**config.mk**
```make
export PLATFORM = asap7
export DESIGN_NAME = banner_scan_driver
export DESIGN_NICKNAME = d
export VERILOG_FILES = /design/src/rtl/banner_scan_driver.sv
export SDC_FILE = /design/constraint.sdc
export NUM_CORES = 1
export LEC_CHECK = 0
export BUFFER_PORTS_ARGS = -buffer_cell BUFx2_ASAP7_75t_R
export CAP_MARGIN = 0
export CELL_PAD_IN_SITES_DETAIL_PLACEMENT = 1
export CELL_PAD_IN_SITES_GLOBAL_PLACEMENT = 1
export CORE_UTILIZATION = 40
export CORNER = BC
export DETAILED_ROUTE_END_ITERATION = 12
export GPL_TIMING_DRIVEN = 1
export HOLD_SLACK_MARGIN = 3.0
export PLACE_DENSITY = 0.66
export RECOVER_POWER = 50
export SLEW_MARGIN = 30
export SYNTH_ARGS = -nofsm -noshare
export SYNTH_HDL_FRONTEND = slang
export SYNTH_SLANG_ARGS = --single-unit
```
**constraint.sdc**
```tcl
# times in ps, capacitances in fF
create_clock -name clock -period 270 [get_ports clock]
set_input_delay 27 -clock clock [delete_from_list [all_inputs] [get_ports clock]]
set_output_delay 27 -clock clock [all_outputs]
set_load 1 [all_outputs]
```
**src/rtl/banner_scan_driver.sv**
```systemverilog
// Rotating banner scanner: stores the digit string, rotates it, and multiplexes a 4-digit window.
// Optional pause blink is compiled in when BANNER_BLINK_EN is defined.
module banner_scan_driver #(
    parameter int BANNER_LEN  = 10,
    parameter int STEP_DIV    = 50000000,
    parameter int REFRESH_DIV = 50000,
    parameter int BLINK_DIV   = 25000000
) (
    input  logic       clock,
    input  logic       reset,
    input  logic       en,
    input  logic       dir,
    input  logic       wr_en,
    input  logic [3:0] wr_addr,
    input  logic [3:0] wr_data,
    output logic [3:0] digit,
    output logic [3:0] anode,
    output logic [3:0] pos
);

    localparam int STEP_W = (STEP_DIV > 1) ? $clog2(STEP_DIV) : 1;
    localparam int REF_W  = (REFRESH_DIV > 1) ? $clog2(REFRESH_DIV) : 1;
    localparam logic [STEP_W-1:0] STEP_LAST = STEP_W'(STEP_DIV - 1);
    localparam logic [REF_W-1:0]  REF_LAST  = REF_W'(REFRESH_DIV - 1);
    localparam logic [3:0]        POS_LAST  = 4'(BANNER_LEN - 1);
    localparam logic [4:0]        LEN5      = 5'(BANNER_LEN);

    if (BANNER_LEN < 4 || BANNER_LEN > 16 || STEP_DIV < 1 || REFRESH_DIV < 1 || BLINK_DIV < 1) begin : g_param_check
        $error("banner_scan_driver: parameter out of range");
    end

    logic [3:0]        r_mem [16];
    logic [STEP_W-1:0] r_step_cnt;
    logic [REF_W-1:0]  r_ref_cnt;
    logic [3:0]        r_pos;
    logic [1:0]        r_sel;
    logic [3:0]        r_digit_p1;
    logic [3:0]        r_anode_p1;

    logic              w_step;
    logic              w_ref_tc;
    logic [4:0]        w_idx_raw;
    logic [3:0]        w_idx;
    logic [3:0]        w_anode_pat;
    logic              w_blank;

    assign w_step   = en && (r_step_cnt == STEP_LAST);
    assign w_ref_tc = (r_ref_cnt == REF_LAST);

    // sel=3 is the leftmost digit, so the window offset is 3-sel (= ~sel)
    assign w_idx_raw   = {1'b0, r_pos} + {3'b000, ~r_sel};
    assign w_idx       = (w_idx_raw >= LEN5) ? 4'(w_idx_raw - LEN5) : w_idx_raw[3:0];
    assign w_anode_pat = ~(4'b0001 << r_sel);

    always_ff @(posedge clock or negedge reset) begin
        if (!reset) begin
            for (int i = 0; i < 16; i++) begin
                r_mem[i] <= 4'(i);
            end
        end else if (wr_en && ({1'b0, wr_addr} < LEN5)) begin
            r_mem[wr_addr] <= wr_data;
        end
    end

    // Prescaler freezes while paused so a resumed step is only delayed, not restarted
    always_ff @(posedge clock or negedge reset) begin
        if (!reset) begin
            r_step_cnt <= '0;
        end else if (en) begin
            if (r_step_cnt == STEP_LAST) begin
                r_step_cnt <= '0;
            end else begin
                r_step_cnt <= r_step_cnt + 1'b1;
            end
        end
    end

    always_ff @(posedge clock or negedge reset) begin
        if (!reset) begin
            r_pos <= '0;
        end else if (w_step) begin
            if (!dir) begin
                r_pos <= (r_pos == POS_LAST) ? 4'd0 : r_pos + 4'd1;
            end else begin
                r_pos <= (r_pos == 4'd0) ? POS_LAST : r_pos - 4'd1;
            end
        end
    end

    always_ff @(posedge clock or negedge reset) begin
        if (!reset) begin
            r_ref_cnt <= '0;
            r_sel     <= '0;
        end else if (w_ref_tc) begin
            r_ref_cnt <= '0;
            r_sel     <= r_sel + 2'd1;
        end else begin
            r_ref_cnt <= r_ref_cnt + 1'b1;
        end
    end

`ifdef BANNER_BLINK_EN
    localparam int BLINK_W = (BLINK_DIV > 1) ? $clog2(BLINK_DIV) : 1;
    localparam logic [BLINK_W-1:0] BLINK_LAST = BLINK_W'(BLINK_DIV - 1);

    logic [BLINK_W-1:0] r_blink_cnt;
    logic               r_blink_off;

    always_ff @(posedge clock or negedge reset) begin
        if (!reset) begin
            r_blink_cnt <= '0;
            r_blink_off <= 1'b0;
        end else if (en) begin
            r_blink_cnt <= '0;
            r_blink_off <= 1'b0;
        end else if (r_blink_cnt == BLINK_LAST) begin
            r_blink_cnt <= '0;
            r_blink_off <= ~r_blink_off;
        end else begin
            r_blink_cnt <= r_blink_cnt + 1'b1;
        end
    end

    assign w_blank = r_blink_off;
`else
    assign w_blank = 1'b0;
`endif

    // Output stage: registered from the pre-edge pos/sel/mem
    always_ff @(posedge clock or negedge reset) begin
        if (!reset) begin
            r_digit_p1 <= 4'h0;
            r_anode_p1 <= 4'hF;
        end else begin
            r_digit_p1 <= r_mem[w_idx];
            r_anode_p1 <= w_blank ? 4'hF : w_anode_pat;
        end
    end

    assign digit = r_digit_p1;
    assign anode = r_anode_p1;
    assign pos   = r_pos;

endmodule
```
Yosys cells after proc, flatten, opt, wreduce, memory -nomap -nowiden
Index checks and enable logic that the tools add are counted.
{"block": "word_totals", "word_cells": 58, "regBits": 120, "in_bits": 13}
{"block": "op_classes", "n_mux": 12, "n_lt_le_gt_ge": 5, "n_shift": 1, "bitwise_logic": 4, "eq_ne": 3, "n_reduce_logical": 4, "addsub": 7}
{"operator": "bitwise mux 64 bit", "count": 1}
{"operator": "two-way mux 4 bit", "count": 7}
{"operator": "adder 26 x 1 -> 26 bit (second input constant)", "count": 1}
{"operator": "== test 26 bit (second input constant)", "count": 1}
{"operator": "two-way mux 26 bit", "count": 1}
{"operator": "adder 16 x 1 -> 16 bit (second input constant)", "count": 1}
{"operator": "binary-select mux 4 bit (select 4 bit)", "count": 1}
{"operator": "demux 4 bit (select 4 bit)", "count": 1}
{"operator": "== test 16 bit (second input constant)", "count": 1}
{"operator": "two-way mux 16 bit", "count": 1}
{"operator": ">= comparator 5 bit (second input constant)", "count": 2}
{"operator": "inverter 4 -> 5 bit", "count": 2}
{"operator": "adder 4 x 2 -> 5 bit", "count": 1}
{"operator": ">= comparator 5 x 4 -> 1 bit (second input constant)", "count": 1}
{"operator": "less-than comparator 5 x 1 -> 1 bit (second input constant)", "count": 1}
{"operator": "adder 4 x 1 -> 4 bit (second input constant)", "count": 1}
{"operator": "== test 4 bit (second input constant)", "count": 1}
{"operator": "zero test 4 bit", "count": 1}
{"operator": "less-than comparator 4 bit (second input constant)", "count": 1}
{"operator": "inverter 4 bit", "count": 1}
{"operator": "<< shifter 1 x 2 -> 4 bit (first input constant)", "count": 1}
{"operator": "subtractor 4 x 1 -> 4 bit (second input constant)", "count": 1}
{"operator": "subtractor 4 bit (second input constant)", "count": 1}
{"operator": "logical AND 1 bit", "count": 3}
{"operator": "2 further kinds", "count": 2}

Logic depth before layout (Yosys ltp)
Gate-level depths: netlist of the first run.
{"block": "logic_depth", "word_depth": 8, "depth_mapped": 10}

Worst setup path before layout of the first run
Ideal clock, no wire load.
{"block": "synth_timing", "path_kind": "reg-to-reg", "start": "register r_pos[0], in the netlist pos[0]", "end": "register r_digit_p1[2], in the netlist digit[2]", "path_buffers": 2, "t_arrival_ps": 269.0, "path_stages_with_launch": 11, "slack_ps": -13.9, "cell_sequence": "DFFASRHQNx1 > BUFx2 > INVx1 > AND2x2 > FAx1 > INVx1 > OR3x1 > BUFx2 > AO221x1 > OAI21x1 > AO221x1"}
{"block": "synth_between", "elab_chain_cells": 7, "elab_cells_between_ends": 8, "classes_between": "2 x add/sub; 1 x order compare; 4 x mux; 1 x bitwise"}
{"item": "from (decl)", "line_no": "35", "source": "logic [3:0] r_pos;"}
{"item": "from (signal assigned)", "line_no": "83", "source": "r_pos <= (r_pos == POS_LAST) ? 4'd0 : r_pos + 4'd1;"}
{"item": "from (signal assigned)", "line_no": "85", "source": "r_pos <= (r_pos == 4'd0) ? POS_LAST : r_pos - 4'd1;"}
{"item": "adder 4 x 2 -> 5 bit *", "line_no": "51", "source": "assign w_idx_raw = {1'b0, r_pos} + {3'b000, ~r_sel};"}
{"item": "subtractor 4 bit / >= comparator 5 x 4 -> 1 bit (equally long branches)", "line_no": "52", "source": "assign w_idx = (w_idx_raw >= LEN5) ? 4'(w_idx_raw - LEN5) : w_idx_raw[3:0];"}
{"item": "two-way mux 4 bit *", "line_no": "52"}
{"item": "inverter 4 -> 5 bit (implied by the code) *", "line_no": "135", "source": "r_digit_p1 <= r_mem[w_idx];"}
{"item": "binary-select mux 4 bit (select 4 bit) *", "line_no": "135"}
{"item": "two-way mux 4 bit (implied by the code) * (2 in a row)", "line_no": "135"}
{"item": "to (signal assigned)", "line_no": "135"}
{"item": "to (decl)", "line_no": "37", "source": "logic [3:0] r_digit_p1;"}
Mark *: on every way between the ends. The rest lies on a longest branch, timed or not. The select of a mux whose other input is x is not followed.
A chain may end at the register's enable or synchronous reset.

Final worst setup path of the first run
{"block": "layout_timing", "start": "register r_pos[0], in the netlist pos[0]", "end": "register r_digit_p1[3], in the netlist digit[3]"}
Same word-level chain as after synthesis.

==> results of run 1 <==
-- state kept, by name, summed over array words and instances (netlist names) --
name,cells
r_ref_cnt,16
r_step_cnt,26
pos,4
digit,4
anode,4
r_mem,40
r_sel,2
-- how the worst max path moves through the flow --
stage                  startpoint            endpoint  slack, ps  cells after the start
3_3_place_gp   pos[1]$_DFFE_PN0P_  digit[0]$_DFF_PN0_         -1                      6
5_1_grt        pos[0]$_DFFE_PN0P_  digit[3]$_DFF_PN0_          2                     10
2_1_floorplan  pos[0]$_DFFE_PN0P_  digit[2]$_DFF_PN0_        0.3                     10
3_5_place_dp   pos[1]$_DFFE_PN0P_  digit[0]$_DFF_PN0_         -9                      6
4_1_cts        pos[0]$_DFFE_PN0P_  digit[0]$_DFF_PN0_          2                      8
6_report       pos[0]$_DFFE_PN0P_  digit[3]$_DFF_PN0_         12                     10
-- cell type report --
type                            instances  share of cell area
Sequential cell                        96               0.430
Inverter                               41              0.0213
Clock inverter                          6             0.00602
Multi-Input combinational cell        324               0.401
Tie cell                               96              0.0496
Clock buffer                           10              0.0129
Timing Repair Buffer                   50              0.0453
Tap cell                              100              0.0344
-- power groups by stage --
stage / clock (mW) / combinational, mW / sequential [mW]
CTS: 0.313 / 0.319 / 0.625
global placement: 0 / 0.310 / 0.638
finish: 0.303 / 0.318 / 0.625
floorplan: 0 / 0.269 / 0.629
global route: 0.330 / 0.333 / 0.631
detailed placement: 0 / 0.313 / 0.639
-- synth_stat cells --
| cell | n | area share |
|---|---|---|
| AOI221x1 | 1 | 0.0027 |
| AOI21x1 | 3 | 0.0047 |
| AO222x2 | 2 | 0.0047 |
| INVx1 | 41 | 0.024 |
| AND3x1 | 11 | 0.013 |
| OA221x2 | 1 | 0.0031 |
| FAx1 | 1 | 0.0027 |
| BUFx6f | 1 | 0.0020 |
| BUFx3 | 4 | 0.0047 |
| AND2x2 | 33 | 0.039 |
| AND4x1 | 1 | 0.0014 |
| AO21x1 | 18 | 0.021 |
| OR3x1 | 34 | 0.040 |
| OR4x1 | 22 | 0.030 |
| OR2x2 | 14 | 0.016 |
| NOR2x1 | 6 | 0.0071 |
| OR4x2 | 1 | 0.0016 |
| OAI21x1 | 18 | 0.028 |
| TIEHIx1 | 1 | 0.00059 |
| XOR2x2 | 15 | 0.032 |
| NAND2x1 | 54 | 0.064 |
| AO221x1 | 10 | 0.020 |
| OA21x2 | 46 | 0.063 |
| DFFASRHQNx1 | 96 | 0.49 |
| OA211x2 | 2 | 0.0031 |
| OR5x1 | 14 | 0.022 |
| AND5x1 | 1 | 0.0016 |
| AND2x4 | 1 | 0.0020 |
| XNOR2x2 | 14 | 0.030 |
| BUFx2 | 24 | 0.024 |
| XNOR2x1 | 1 | 0.0024 |
-- layer usage --
layer / vias to the layer above / part of all wire / track usage / wire length [um]
M5: 0 / 0.020 / 0.0216 / 28
M6: 0 / 0 / 0 / 0
M7: - / 0 / 0 / 0
M1: 1830 / - / - / -
M4: 24 / 0.062 / 0.0158 / 88
M3: 153 / 0.48 / 0.138 / 685
M2: 2873 / 0.43 / 0.182 / 611
-- worst register-to-register path, stage by stage (launching register included) --
cell and delay (ps):
DFFASRHQNx1 48, INVx2 9, AND2x2 17, FAx1 40
BUFx3 19, INVx1 9, OR3x2 31, BUFx3 20
AO221x1 25, OAI21x1 6, AO222x2 22
-- kinds of logic (layout without fill, tap and decap cells) --
| family | Yosys count | in the layout | share of synthesized area |
|---|---|---|---|
| other | 1 | 96 | 0.000588 |
| DFF | 96 | 96 | 0.489 |
| xor gates and xnor gates | 30 | 30 | 0.0649 |
| adders and majority gates | 1 | 1 | 0.00275 |
| and+or+nand+nor | 192 | 192 | 0.237 |
| buffers and inverters | 70 | 107 | 0.0543 |
| AOI/OAI and AO/OA | 101 | 101 | 0.151 |
-- per-stage QoR --
step           std cells  TNS [ps]  hold WS [ps]
5_1_grt              723         0          6.92
3_5_place_dp         693     -25.1          37.1
3_3_place_gp         693    -0.995          37.4
6_report             723         0          7.52
2_1_floorplan        586         0          1.21
4_1_cts              721         0          8.79
-- layout by cell type, fill, tap and decap left out, drive strengths merged, types with 23 or more instances in the layout --
cell       count
OR4           23
TIEHI         96
INV           47
BUF           60
OA21          46
DFFASRHQN     96
AND2          34
OR3           34
NAND2         54
-- timing repair --
item,CTS,global route
setup buffers,2,2
pin swaps,1,1
gates resized for setup,0,2
setup endpoints to repair,4,3
hold buffers,10,0
hold endpoints to repair,54,0
==> metrics.yaml, run 1 <==
outcome:
  outcome: "complete, no violations"
timing:
  maxSlewViolCount: 0
  worst_slew_pin_slew_ps: 123
  max_slew_margin: 0.616
  finalSetupViolCount: 0
  setup_ws_ps: 11.6
  finalHoldViolations: 0
  fin_crit_sh: 0.957
  min_period_ps: 258
  clock.fmax_mhz: 3870
  finalClockSkew_ps: 4.88
  rsz0062_at_grt: "no"
power:
  power_density_nw_per_um2: 14700
  finalPower_mw: 1.25
  p_clk_frac: 0.243
  power_frac_seq: 0.501
  ir_drop_uv: 3390
  power_frac_comb: 0.255
  intPower_uw: 839
  switching_share: 0.326
  p_sw_uw: 406
  p_leak_nw: 42.2
synthesis:
  ys_warn_count: 1
  ys_types: 31
  postSynthCellCount: 491
  synthesis.area_sq_um: 74.4
  synth-seq-cells: 96
  avgSynthCellArea_sq_um: 0.151
  yosysSeqAreaShare: 0.489
clock_tree:
  ctsHtreeMaxLevel: 3
  cts_tree: "done"
  insertion_delay_ps: 52
  cts_inserted_buffers: 9
  clkTransAtPathRegs_ps: 22
  cts_root_buf: "BUFx4"
  clk_path_buf_depth: 2
  clock_sink_count: 96
drt:
  wl_um: 1410
  viasPerCell: 6.75
  ant_nets: 0
  drt-wirelength-per-cell_um: 1.96
  firstDrtPassIters: 3
  drc_errors: 0
  vias: 4880
  first_iter_violations: 123
setup_path:
  slowest_stage: "DFFASRHQNx1"
  rr_endpoint: "digit[3]$_DFF_PN0_"
  r2r_cells: 10
  crit_buf_inv: 4
  crit_family: "buffers and inverters"
  worstSetupPathType: "reg -> reg"
  endpoint_kind: "flop"
  path_common_cell: "BUFx3"
  r2r_start: "pos[0]$_DFFE_PN0P_"
  r2r_slack_ps: 12
  cp-start-kind: "flop"
  cp.required_ps: 307
  cpPeakStageDelay_ps: 48
  worstPathArrival_ps: 295
  crit_fanout: 8
  crit_chain: "INVx2 > AND2x2 > FAx1 > BUFx3 > INVx1 > OR3x2 > BUFx3 > AO221x1 > OAI21x1 > AO222x2"
finish:
  insertedDiodeCount: 0
  final_area_sq_um: 84.7
  drive_above_1_share: 0.318
  fillers: 1159
  area_delta_synth_final_pct: 13.9
  utilization: 0.461
  fin_nets: 632
  regArea_sq_um: 36.4
  multiInputGateArea_sq_um: 34.0
global_routing:
  grt_max_degree: 36
  grt_usage: 0.0728
  grt_first_pass_wirelength_um: 2300
  grt-ovfl-total: 0
  grt_pass1_vias: 4566
worst_hold_path:
  hp-class: "in -> async"
floorplanning:
  coreArea_sq_um: 184
  die_area_sq_um: 244
  initial_core_util: 0.405
  fp.dieW_um: 15.6
  die_height_um: 15.6
  rows: 50
  ios: 25
place:
  placed_area_sq_um: 82.2
  place_ws_ps: -9.29
  io_buffers: 24
  gp_congestion: 0.547
  dp_hpwl_um: 1020
flow_run:
  maxCapViolations: 0
(Power assumes the default switching activity.)
==> run 2, diff against run 1 <==
Settings changed: CORE_ASPECT_RATIO set to 0.9, CTS_CLUSTER_DIAMETER set to 8, GPL_TIMING_DRIVEN 1 to 0.
==> run 2 against run 1 <==
Against the previous run: first-iteration DRC count decreased by 37%; global-route usage is essentially flat; clock-buffer cell count grew 3; utilization up 1.5 points; hold slack got worse by 3.0 ps; critical path depth rose by 1; largest power group unchanged; largest cell class unchanged.
==> metrics.yaml, run 2 (same netlist as run 1, synthesis figures left out) <==
global_routing:
  grt_max_degree: 37  # was 36
  grt_pass1_vias: 4695  # was 4566
  grt_first_pass_wirelength_um: 2330  # was 2300 um
  grt-ovfl-total: 0  # unchanged
  grt_usage: 0.0732  # was 0.0728
drt:
  first_iter_violations: 78  # was 123
  route.m3.wl_um: 686  # was 685 um
  m2Wirelength_um: 622  # was 611 um
  ant_nets: 0  # unchanged
  wl_m4_um: 82  # was 88 um
  viasPerCell: 6.68  # was 6.75
  drc_errors: 0  # unchanged
  firstDrtPassIters: 3  # unchanged
  vias: 4904  # was 4880
  drt-wirelength-per-cell_um: 1.93  # was 1.96 um
  dr.max_layer_used: "M5"  # unchanged
  wl_um: 1420  # was 1410 um
timing:
  fin_crit_sh: 0.972  # was 0.957
  tns_ps: 0  # unchanged
  worst_slew_pin_slew_ps: 144  # was 123 ps
  max_slew_margin: 0.551  # was 0.616
  maxSlewViolCount: 0  # unchanged
  rsz0062_at_grt: "yes"  # was no
  finalSetupViolCount: 0  # unchanged
  min_period_ps: 262  # was 258 ps
  finalClockSkew_ps: 3.56  # was 4.88 ps
  finalHoldViolations: 0  # unchanged
  clock.fmax_mhz: 3810  # was 3870 MHz
power:
  switching_share: 0.307  # was 0.326
  p_leak_nw: 44.9  # was 42.2 nW
  power_density_nw_per_um2: 15000  # was 14700 nW/um^2
  p_clk_frac: 0.273  # was 0.243
  power_frac_comb: 0.247  # was 0.255
  finalPower_mw: 1.30  # was 1.25 mW
  power_frac_seq: 0.480  # was 0.501
  intPower_uw: 901  # was 839 uW
  p_sw_uw: 399  # was 406 uW
  ir_drop_uv: 4040  # was 3390 uV
finish:
  final_cell_mix: "DFFASRHQNx1, TIEHIx1, NAND2x1"  # unchanged
  fin_nets: 649  # was 632
  regMostFlops: "r_mem"  # unchanged
  fillers: 1196  # was 1159
  largest_reg_flops: 40  # unchanged
  top_regs: "r_mem (40), r_step_cnt (26), r_ref_cnt (16)"  # unchanged
  final_area_sq_um: 86.5  # was 84.7 sq um
  insertedDiodeCount: 0  # unchanged
  area_delta_synth_final_pct: 16.3  # was 13.9%
  drive_above_1_share: 0.338  # was 0.318
clock_tree:
  cts_inserted_buffers: 9  # unchanged
  ctsHtreeMaxLevel: 3  # unchanged
  cts_root_buf: "BUFx4"  # unchanged
  clkTransAtPathRegs_ps: 22  # about the same
  clk_path_buf_depth: 2  # unchanged
  cts_tree: "done"  # unchanged
  clock_sink_count: 96  # unchanged
  insertion_delay_ps: 50  # was 52 ps
setup_path:
  crit_path_end: "digit[1]$_DFF_PN0_"  # was digit[3]$_DFF_PN0_
  cp.required_ps: 307  # about the same
  rr_endpoint: "digit[1]$_DFF_PN0_"  # was digit[3]$_DFF_PN0_
  crit_fanout: 5  # was 8
  worstPathArrival_ps: 299  # was 295 ps
  startpoint: "pos[0]$_DFFE_PN0P_"  # unchanged
  r2r_slack_ps: 8  # was 12 ps
  worstSetupPathType: "reg -> reg"  # unchanged
  cp-start-kind: "flop"  # unchanged
  r2r_start: "pos[0]$_DFFE_PN0P_"  # unchanged
  endpoint_kind: "flop"  # unchanged
  r2r_cells: 11  # was 10
worst_hold_path:
  hp-class: "in -> reg"  # was in -> async
floorplanning:
  fp.dieW_um: 16.4  # was 15.6 um
  die_height_um: 14.9  # was 15.6 um
  ios: 25  # unchanged
  coreArea_sq_um: 182  # was 184 sq um
  die_area_sq_um: 244  # about the same
  rows: 47  # was 50
  initial_core_util: 0.409  # was 0.405
place:
  gp_congestion: 0.548  # was 0.547
  io_buffers: 20  # was 24
  placed_area_sq_um: 83.4  # was 82.2 sq um
  dp_hpwl_um: 1020  # about the same
outcome:
  outcome: "complete, no violations"  # unchanged
flow_run:
  maxCapViolations: 0  # unchanged
run 2: cell count changes in the layout (fill, tap and decap cells not counted):
cell,change
BUFx6f,+4
BUFx8,+1
INVx5,-1
INVx1,-1
AND2x2,-1
BUFx3,-2
INVx4,-1
BUFx12,+2
BUFx2,+15
AND2x4,+1
run 2: worst max-delay path, stage by stage (launching register included):
cell	delay [ps]
DFFASRHQNx1	44
BUFx6f	16
INVx3	8
AND2x4	15
FAx1	34
BUFx3	18
INVx1	9
OR3x2	32
BUFx6f	17
AO221x1	24
OAI21x1	8
AO222x2	21
run 2: power groups by stage:
stage	clock network [mW]	logic, mW	registers [mW]
2_1_floorplan	0	0.269	0.629
3_5_place_dp	0	0.317	0.638
5_1_grt	0.379	0.337	0.631
4_1_cts	0.364	0.324	0.625
6_report	0.355	0.321	0.624
3_3_place_gp	0	0.309	0.639
run 2: how the worst min path moves through the flow:
stage	cells past startpoint	slack [ps]	start	end
4_1_cts	2	4	wr_data[1]	r_mem[61]$_DFFE_PN0P_
2_1_floorplan	0	1	reset	anode[0]$_DFF_PN1_
3_5_place_dp	1	38	reset	r_mem[29]$_DFFE_PN0P_
5_1_grt	2	3	wr_data[1]	r_mem[61]$_DFFE_PN0P_
3_3_place_gp	0	45	r_ref_cnt[0]$_DFF_PN0_	r_ref_cnt[0]$_DFF_PN0_
6_report	2	5	wr_data[1]	r_mem[61]$_DFFE_PN0P_
run 2: repair_timing:
item / CTS / global route
cloned: 1 / 0
pin swaps: 0 / 4
hold endpoints to repair: 50 / 1
setup buffers: 4 / 1
gates resized for setup: 3 / 8
setup endpoints to repair: 4 / 4
hold buffers: 9 / 1
run 2: metal layers:
layer,up-vias,GRT usage
M3,169,0.137
M4,24,0.0190
M7,-,0
M1,1864,-
M6,0,0
M5,0,0.0177
M2,2847,0.186
run 2: through the flow:
| stage | setup WS, ps | utilization | std cells | hold WS, ps |
|---|---|---|---|---|
| 2_1_floorplan | 0.279 | - | 586 | 1.21 |
| 3_3_place_gp | -18.1 | 0.456 | 700 | 45.1 |
| 3_5_place_dp | -27.0 | 0.459 | 702 | 37.8 |
| 4_1_cts | 1.49 | 0.477 | 732 | 3.53 |
| 5_1_grt | -0.473 | 0.476 | 734 | 3.11 |
| 6_report | 7.60 | 0.476 | 734 | 4.55 |
run 2: area by class of cell:
class	instances	area, sq um	share of cell area
multi-input combinational	324	34.0	0.393
timing repair buffer	38	2.92	0.0337
buffer	29	2.42	0.0280
clock buffer	13	1.74	0.0201
tap	94	2.74	0.0317
inverter	41	1.84	0.0212
clock inverter	3	0.248	0.00287
sequential	96	36.4	0.421
tie	96	4.20	0.0485
==> run 3, diff against run 2 <==
Settings changed: CORE_UTILIZATION 40 to 46, PLACE_DENSITY 0.66 to 0.74.
==> run 3 against run 2 <==
Against the previous run: largest cell class unchanged; flip-flop and latch count unchanged; combinational power about the same; register-to-register slack is essentially flat; utilization increased by 7.0 points; clock skew increased by 0.34 ps; clock power decreased by 8.2%; critical path type unchanged; global-route usage up 1.1 points; critical endpoint is now digit[3]$_DFF_PN0_; non-clock buffer count grew 1; routed wire length up 1.2%.
==> metrics.yaml, run 3 (same netlist as run 1, synthesis figures left out) <==
place:
  placed_area_sq_um: 83.6  # was 83.4 sq um
  dp_hpwl_um: 1040  # was 1020 um
  io_buffers: 20  # unchanged
  gp_congestion: 0.559  # was 0.548
  place_ws_ps: -20.9  # was -27.0 ps
finish:
  drive_above_1_share: 0.341  # was 0.338
  final_area_sq_um: 86.5  # about the same
  largest_reg_flops: 40  # unchanged
  fin_nets: 651  # was 649
  final_cell_mix: "DFFASRHQNx1, TIEHIx1, NAND2x1"  # unchanged
  top_regs: "r_mem (40), r_step_cnt (26), r_ref_cnt (16)"  # unchanged
  regMostFlops: "r_mem"  # unchanged
  insertedDiodeCount: 0  # unchanged
  area_delta_synth_final_pct: 16.4  # was 16.3%
global_routing:
  grt-ovfl-total: 0  # unchanged
  grt_first_pass_wirelength_um: 2370  # was 2330 um
  grt_pass1_vias: 4866  # was 4695
  grt_max_degree: 39  # was 37
  grt_usage: 0.0840  # was 0.0732
power:
  power_frac_seq: 0.491  # was 0.480
  ir_drop_uv: 4210  # was 4040 uV
  power_density_nw_per_um2: 14700  # was 15000 nW/um^2
  intPower_uw: 867  # was 901 uW
  p_sw_uw: 407  # was 399 uW
  p_clk_frac: 0.255  # was 0.273
  power_frac_comb: 0.254  # was 0.247
  p_leak_nw: 44.8  # was 44.9 nW
  switching_share: 0.320  # was 0.307
  finalPower_mw: 1.27  # was 1.30 mW
timing:
  setup_ws_ps: 6.96  # was 7.60 ps
  finalClockSkew_ps: 3.89  # was 3.56 ps
  finalHoldViolations: 0  # unchanged
  maxSlewViolCount: 0  # unchanged
  worst_slew_pin_slew_ps: 143  # was 144 ps
  holdWs_ps: 11.8  # was 4.55 ps
  clock.fmax_mhz: 3800  # was 3810 MHz
  finalSetupViolCount: 0  # unchanged
  min_period_ps: 263  # was 262 ps
  max_slew_margin: 0.554  # was 0.551
  fin_crit_sh: 0.974  # was 0.972
clock_tree:
  cts_tree: "done"  # unchanged
  insertion_delay_ps: 50  # about the same
  cts_root_buf: "BUFx4"  # unchanged
  clock_sink_count: 96  # unchanged
  cts_inserted_buffers: 9  # unchanged
  ctsHtreeMaxLevel: 3  # unchanged
  clk_path_buf_depth: 2  # unchanged
  clkTransAtPathRegs_ps: 23  # was 22 ps
drt:
  drt-wirelength-per-cell_um: 1.97  # was 1.93 um
  wl_um: 1440  # was 1420 um
  firstDrtPassIters: 4  # was 3
  vias: 5054  # was 4904
  ant_nets: 0  # unchanged
  viasPerCell: 6.92  # was 6.68
  first_iter_violations: 106  # was 78
  drc_errors: 0  # unchanged
setup_path:
  worstSetupPathType: "reg -> reg"  # unchanged
  cp.required_ps: 306  # was 307 ps
  cp-start-kind: "flop"  # unchanged
  crit_fanout: 5  # unchanged
  worstPathArrival_ps: 299  # about the same
  endpoint_kind: "flop"  # unchanged
floorplanning:
  initial_core_util: 0.469  # was 0.409
  ios: 25  # unchanged
  rows: 44  # was 47
  die_height_um: 14.1  # was 14.9 um
  coreArea_sq_um: 158  # was 182 sq um
  die_area_sq_um: 217  # was 244 sq um
  fp.dieW_um: 15.4  # was 16.4 um
flow_run:
  maxCapViolations: 0  # unchanged
worst_hold_path:
  hp-class: "in -> async"  # was in -> reg
outcome:
  outcome: "complete, no violations"  # unchanged
## run 3: per-layer routing
metal / share of wire / global-route usage / wire, um
M6: 0 / 0 / 0
M5: 0.015 / 0.0159 / 22
M4: 0.080 / 0.0250 / 115
M3: 0.48 / 0.162 / 687
M2: 0.43 / 0.208 / 611
M7: 0 / 0 / 0
## run 3: layout make-up
cell class                 count  area, sq um
buffer                        29         2.48
multi-input combinational    325         34.1
timing repair buffer          39         2.96
clock inverter                 5        0.656
clock buffer                  11         1.33
tap                           88         2.57
tie                           96         4.20
fill                        1080         71.9
inverter                      41         1.85
sequential                    96         36.4
## run 3: worst paths after layout
path | start | endpoint | slack (ps) | cells past startpoint
max | pos[0]$_DFFE_PN0P_ | digit[3]$_DFF_PN0_ | 7 | 11
max in group asynchronous | reset | anode[1]$_DFF_PN1_ | 87 | 7
min | reset | r_mem[62]$_DFFE_PN0P_ | 12 | 5
min in group clock | wr_data[1] | r_mem[57]$_DFFE_PN0P_ | 14 | 3
max reg2reg | pos[0]$_DFFE_PN0P_ | digit[3]$_DFF_PN0_ | 7 | 11
min reg2reg | r_ref_cnt[0]$_DFF_PN0_ | r_ref_cnt[0]$_DFF_PN0_ | 43 | 0
## run 3: what timing repair did
action	CTS	global route
setup endpoints to repair	4	4
hold buffers	9	1
setup buffers	4	1
gates resized for setup	4	12
pin swaps	1	3
endpoints found under the hold margin	64	1
cloned	1	1
## run 3: power groups by stage
stage / combinational [mW] / sequential, mW / clock [mW]
finish: 0.323 / 0.625 / 0.326
global route: 0.339 / 0.631 / 0.346
CTS: 0.326 / 0.625 / 0.333
detailed placement: 0.319 / 0.639 / 0
global placement: 0.308 / 0.639 / 0
floorplan: 0.269 / 0.629 / 0
## run 3: critical path, cell delays in order, from the launching register on
cell and delay, ps:
DFFASRHQNx1 45, BUFx6f 16, INVx3 8, AND2x4 15, FAx1 35, BUFx3 21, INVx2 7, OR3x2 29
BUFx6f 16, AO221x1 26, OAI21x1 8, AO222x2 21
## run 3: per-stage QoR
stage / utilization / setup TNS (ps) / std cells
CTS: 0.548 / 0 / 727
detailed placement: 0.527 / -77.8 / 697
floorplan: - / 0 / 586
finish: 0.546 / 0 / 730
global route: 0.546 / -0.754 / 730
global placement: 0.521 / -62.3 / 694
